==> config.mk <==
export PLATFORM = asap7
export DESIGN_NAME = rf_wb_arbiter
export DESIGN_NICKNAME = d
export VERILOG_FILES = /design/src/rtl/rf_wb_arbiter.sv
export SDC_FILE = /design/constraint.sdc
export NUM_CORES = 1
export LEC_CHECK = 0
export ABC_AREA = 1
export BUFFER_PORTS_ARGS = -buffer_cell BUFx2_ASAP7_75t_R
export CAP_MARGIN = 30
export CORE_MARGIN = 2
export CORE_UTILIZATION = 40
export CORNER = WC
export CTS_CLUSTER_DIAMETER = 40
export DETAILED_ROUTE_END_ITERATION = 16
export MAX_ROUTING_LAYER = M5
export PLACE_DENSITY = 0.75
export SLEW_MARGIN = 10
export SYNTH_ARGS = -nofsm -noshare
export SYNTH_HDL_FRONTEND = slang
export SYNTH_SLANG_ARGS = --single-unit
==> constraint.sdc <==
# times in ps, capacitances in fF
create_clock -name clk -period 580 [get_ports clk]
set_input_delay 29 -clock clk [delete_from_list [all_inputs] [get_ports clk]]
set_output_delay 29 -clock clk [all_outputs]
set_load 1 [all_outputs]
==> src/rtl/rf_wb_arbiter.sv <==
// Round-robin write-back arbiter sharing the register-file write port between the pipeline and the multi-cycle unit.
// Define RF_WB_FWD_EN to add a read bypass from the registered write onto rd1_out/rd2_out.
module rf_wb_arbiter #(
  parameter int XLEN = 32,
  parameter int AW   = 5,
  parameter int CW   = 16
) (
  input  logic            clk,
  input  logic            rst,
  input  logic            s0_valid,
  input  logic [AW-1:0]   s0_rd,
  input  logic [XLEN-1:0] s0_data,
  output logic            s0_ready,
  input  logic            s1_valid,
  input  logic [AW-1:0]   s1_rd,
  input  logic [XLEN-1:0] s1_data,
  output logic            s1_ready,
  output logic            rf_we,
  output logic [AW-1:0]   rf_waddr,
  output logic [XLEN-1:0] rf_wdata,
  input  logic [AW-1:0]   ra1,
  input  logic [AW-1:0]   ra2,
  input  logic [XLEN-1:0] rd1_in,
  input  logic [XLEN-1:0] rd2_in,
  output logic [XLEN-1:0] rd1_out,
  output logic [XLEN-1:0] rd2_out,
  output logic [CW-1:0]   conflict_cnt
);

  function automatic logic [CW-1:0] sat_inc(input logic [CW-1:0] v);
    return (&v) ? v : v + CW'(1);
  endfunction

  logic            r_prio;
  logic            r_we_p1;
  logic [AW-1:0]   r_waddr_p1;
  logic [XLEN-1:0] r_wdata_p1;
  logic [CW-1:0]   r_cnt;

  logic            w_contend;
  logic            w_grant0;
  logic            w_grant1;
  logic            w_xfer;
  logic [AW-1:0]   w_rd;
  logic [XLEN-1:0] w_data;

  // Stage p0: combinational grant; no grant is issued while reset is held
  always_comb begin
    w_contend = s0_valid && s1_valid;
    w_grant0  = 1'b0;
    w_grant1  = 1'b0;
    if (!rst) begin
      if (w_contend) begin
        w_grant0 = !r_prio;
        w_grant1 = r_prio;
      end else begin
        w_grant0 = s0_valid;
        w_grant1 = s1_valid;
      end
    end
    w_xfer = w_grant0 || w_grant1;
    w_rd   = w_grant1 ? s1_rd   : s0_rd;
    w_data = w_grant1 ? s1_data : s0_data;
  end

  assign s0_ready = w_grant0;
  assign s1_ready = w_grant1;

  // Stage p1: registered write toward the register file
  always_ff @(posedge clk or posedge rst) begin
    if (rst) begin
      r_prio     <= 1'b0;
      r_we_p1    <= 1'b0;
      r_waddr_p1 <= '0;
      r_wdata_p1 <= '0;
      r_cnt      <= '0;
    end else begin
      // After a contended grant the loser gets priority next time
      if (w_contend) begin
        r_prio <= w_grant0;
        r_cnt  <= sat_inc(r_cnt);
      end
      r_we_p1 <= w_xfer && (w_rd != '0);
      if (w_xfer) begin
        r_waddr_p1 <= w_rd;
        r_wdata_p1 <= w_data;
      end
    end
  end

  assign rf_we        = r_we_p1;
  assign rf_waddr     = r_waddr_p1;
  assign rf_wdata     = r_wdata_p1;
  assign conflict_cnt = r_cnt;

`ifdef RF_WB_FWD_EN
  function automatic logic [XLEN-1:0] fwd(input logic [AW-1:0] ra, input logic [XLEN-1:0] rd_in);
    return (r_we_p1 && ra == r_waddr_p1 && ra != '0) ? r_wdata_p1 : rd_in;
  endfunction

  assign rd1_out = fwd(ra1, rd1_in);
  assign rd2_out = fwd(ra2, rd2_in);
`else
  // Read addresses only matter to the bypass
  logic w_unused_ra;
  assign w_unused_ra = ^{ra1, ra2};
  assign rd1_out     = rd1_in;
  assign rd2_out     = rd2_in;
`endif

endmodule

# Word-level counts from Yosys, hierarchy flattened
# Cells that the tools add are included.
# W data, S select, Z words.
op_classes:
  add_sub_neg: 1
  muxes: 6
  n_bitwise: 1
  n_reduce_logical: 7
ops:
  columns: ["operator", "count"]
  rows:
  - ["$mux W32", 1]
  - ["$add A16 B1 Y16 const B", 1]
  - ["$reduce_and A16 Y1", 1]
  - ["$mux W5", 1]
  - ["$reduce_bool A5 Y1", 1]
  - ["$mux W1", 4]
  - ["$logic_and A1 B1 Y1", 2]
  - ["$reduce_and A2 Y1", 1]
  - ["$logic_not A1 Y1", 1]
  - ["$logic_or A1 B1 Y1", 1]
  - ["$not A1 Y1", 1]
word_totals:
  regBits: 55
  inputBits: 152
  wordCells: 20

# Logic depth before layout (Yosys ltp)
depth:
  word_depth: 6
  ltp_mapped: 9
  mapped_depth_nobuf: 8

# Worst setup path before layout
# OpenSTA, ideal clock, no wires.
synth_path:
  path_kind: "input-to-reg"
  startpoint: "input rst"
  endpoint: "register r_wdata_p1[0] (netlist: rf_wdata[0])"
  setup_ps: 40.6
  arrival_time_ps: 423.9
  path_slack_ps: 115.5
  cell_stages: 7
  n_path_buf: 3
  path_cell_list: "INVx2 > OA21x2 > BUFx2 > BUFx2 > BUFx3 > OAI21x1 > OAI22x1"
synth_between:
  elab_chain_cells: 2
synth_lines:
  columns: ["item", "line_no", "text"]
  rows:
  - ["start: declaration", "9", "input logic rst,"]
  - ["$mux W1", "52", "if (!rst) begin"]
  - ["$mux W32 or $logic_or A1 B1 Y1 (tied branches)", "63, 61", null]
  - ["end signal: assignment", "86", "r_wdata_p1 <= w_data;"]
  - ["end: declaration", "37", "logic [XLEN-1:0] r_wdata_p1;"]
# Parallel ways exist; a longest one is shown, timed or not.
# A chain may end at the register's enable or synchronous reset.

# Final worst setup path
layout_path:
  startpoint: "register r_cnt[0] (netlist: conflict_cnt[0])"
  endpoint: "register r_cnt[2] (netlist: conflict_cnt[2])"
layout_between:
  elab_chain_cells: 3
layout_lines:
  columns: ["item", "line_no", "text"]
  rows:
  - ["start: declaration", "38", "logic [CW-1:0] r_cnt;"]
  - ["start signal: assignment", "81", "r_cnt <= sat_inc(r_cnt);"]
  - ["parallel branches: the longest is 3 deep, another holds $add A16 B1 Y16", null, null]
# Several ways; the timed one is not identified.

==> impl_results.md <==
* Run status: finished clean
* First-pass GRT wire length at between 2000 and 2500 µm
* Largest net degree at the start of global routing at 42
* Reg power frac at between 30% and 40%
* Fillcell total at between 600 and 700
* Worst Max-Slew Pin Slew at ~240 ps
* Clk buf depth at 2
* CP bufs+invs at 0
* Die Span Y at 15.8 µm
* Power density cells at roughly 3300 nW/µm²
* GRT busiest layer: M2
* Sink Count at 55
* GRT Overall Usage at 9.01%
* Rows at 42
* Syn_area_per_cell at around 0.13 µm²
* CTS tree: done
* M2 global-route usage at between 10% and 20%
* DRC violations left at 0
* Final Cycle Share at between 80 and 90%
* Worst hold path type: input port to flip-flop
* Post-Route Skew at between 5 and 6 ps
* Internal Power at roughly 0.16 mW
* # IOs at ~270
* YS warnings at 1
* Setup slack after layout at 78.1 ps
* Number of global-route vias before repair at 4365
* Via count at roughly 4500
* Final total power at 0.249 mW
* # Post-CTS Setup Buffers at 0
* Post_cts resized at 0
* CP max stage delay at 130 ps
* Worst path arrival time at between 500 and 600 ps
* Num CTS Buffers at 5
* Main flop type after synthesis: DFFASRHQNx1
* Worst-Skew Late Latency at between 80 and 90 ps
* Clock period minus worst slack at ~500 ps
* Via density at approximately 6
* VDD IR max at approximately 1.3 mV
* Core area at roughly 130 µm²
* Cell Area, Synth at about 55 µm²
* Final hold violations at 0
* DR pass1 iterations at 4
* Iter 0 DRT Violations at 120
* Top Family by Delay on Critical Path: simple AND/OR/NAND/NOR gates
* Max Slew Vio Count at 0
* Setup TNS at 0 ps
* ANT nets after route at 0
* H-tree depth at 2
* NetSw at roughly 0.09 mW
* Gpl congestion at about 0.6
* Crit path cell chain: NOR2x2, NAND2x2, NOR2x2, NAND3x2, OAI21x1, NAND2x1, NAND2x2
* Critical path class: flip-flop to flip-flop
* N_diodes at 0
* Crit Path Max Fanout at 13
* DR WL/cell at between 1.5 and 2 µm
* Layout area overhead at 35.5%
* Asr flop ratio synth at between 90% and 100%
* Nature of the critical path endpoint: flip-flop
* Power share of the clock group at 19.8%
* #FFs+latches synth at 55
* RSZ-0062 raised after global routing: false
* Post-placement setup slack at 81.1 ps
* Startpoint Class: flip-flop
* Total Wirelength at approximately 1400 µm
* Layout cell share with drive strength beyond 1 at about half
* Switching share of power at 36.8%
* Syn Inst Count at approximately 420
* M4 Resource Use GR at around 5.4%
* Total gr overflow at 0
* Hold_buf cts at roughly 130
* Die Width at 15.8 µm
* Die area at roughly 250 µm²
* Clk slew on worst S/H paths at 48 ps
* Netlist cell types at 27
* Final setup viols at 0
* Routing usage on M3 at roughly 12%
* Port Buf Inserts at ~130
* Starting Density at roughly two fifths
* HPWL after DPL at about 1000 µm
* Layout Nets at a little over 800
* LEAKAGE at between 700 and 800 nW
* Fmax at about 2 GHz
* Comb power frac at roughly two fifths
* Slowest CP cell: DFFASRHQNx1
* CTS Root Cell: BUFx4
* Worst EP required at 640 ps
* Slew HR at 23.6%
* Post-synthesis sequential area ratio at between 30% and 40%
* Max Cap Viol at 0
* Hold Slack at 3.50 ps
-- per-layer routing --
metal  routed length (µm)  part of all wire (%)  vias to the layer above
M6                      0                     0                        0
M5                    136                   9.4                        0
M4                    242                    17                      197
M7                      0                     0                        -
M3                    610                    42                      318
M2                    454                    31                     2258
M1                      -                     -                     1683
-- synth_stat cells (2+ instances only) --
cell type    instances  share of area (%)
INVx1               62                4.9
OAI21x1             37                7.8
AO21x1               9                1.4
XOR2x2              13                3.8
DFFASRHQNx1         55                 38
AND2x2               8                1.3
NAND2x2             24                6.3
OA21x2               2               0.37
OAI22x1             31                8.2
NOR2x1              49                7.8
NOR3x1               4                1.2
BUFx3                6               0.95
NAND2x1             20                3.2
INVx2                6               0.63
BUFx2               76                 10
NOR2x2               2               0.53
NAND3x1              4                1.2
-- area by class of cell --
| class | count | area, µm² | share of cell area (%) |
|---|---|---|---|
| multi-input combinational | 210 | 24.8 | 33.2 |
| sequential | 55 | 20.8 | 27.8 |
| timing repair buffer | 277 | 20.4 | 27.2 |
| inverter | 68 | 3.09 | 4.13 |
| tap | 84 | 2.45 | 3.27 |
| tie | 55 | 2.41 | 3.21 |
| clock buffer | 6 | 0.714 | 0.954 |
| clock inverter | 2 | 0.175 | 0.234 |
-- cells in the final DEF (no fill, tap or decap), types with 2 or more instances in the layout --
master	count
OA21x2	2
NAND2x1	20
OAI21x1	37
BUFx4	5
BUFx3	2
INVx2	6
NOR3x1	4
OAI22x1	31
BUFx2	272
TIEHIx1	55
BUFx5	2
NOR2x1	49
AND2x2	8
INVx4	2
XOR2x2	13
DFFASRHQNx1	55
NAND2x2	24
INVx1	61
AO21x1	9
NOR2x2	2
NAND3x1	4
-- worst register-to-register path, stage delays in order, from the launching register on --
cell and delay, ps:
DFFASRHQNx1 130, NOR2x2 44, NAND2x2 32, NOR2x2 42, NAND3x2 28, OAI21x1 118
NAND2x1 51, NAND2x2 29
-- kinds of logic after synthesis --
group	synth area share (%)
compound gates	19.1
other cells	0.0792
xor+xnor	3.77
flops	37.7
simple gates	22.1
buf+inv	17.3
-- state kept, by name, indices dropped and copies added, names as in the netlist --
| name | cells |
|---|---|
| r_prio | 1 |
| rf_waddr | 5 |
| rf_we | 1 |
| conflict_cnt | 16 |
| rf_wdata | 32 |
-- power groups by stage --
stage,clock (mW),combinational [mW],sequential [mW]
2_1_floorplan,0,0.0665,0.0969
3_3_place_gp,0,0.0857,0.0981
3_5_place_dp,0,0.0867,0.0985
4_1_cts,0.0506,0.102,0.0965
5_1_grt,0.0533,0.110,0.0976
6_report,0.0494,0.103,0.0965
-- stage by stage --
step,instances,utilization [%],area (µm²)
after CTS,745,56.0,74.0
final,757,56.6,74.9
after global placement,612,48.4,64.0
after detailed placement,612,48.4,64.0
after global routing,757,56.6,74.9
after floorplan,472,-,57.6
-- worst paths after layout --
path,end,slack [ps],depth (start not counted),start
setup / recovery,conflict_cnt[2],78,7,conflict_cnt[0]
hold / removal,rf_waddr[4],3,3,s0_rd[4]
setup reg to reg,conflict_cnt[2],78,7,conflict_cnt[0]
hold reg to reg,rf_wdata[22],108,2,rf_wdata[22]
max in group asynchronous,rf_wdata[3],376,5,rst
min in group asynchronous,rf_wdata[16],12,4,rst
Power figures use the tool's default switching activity.
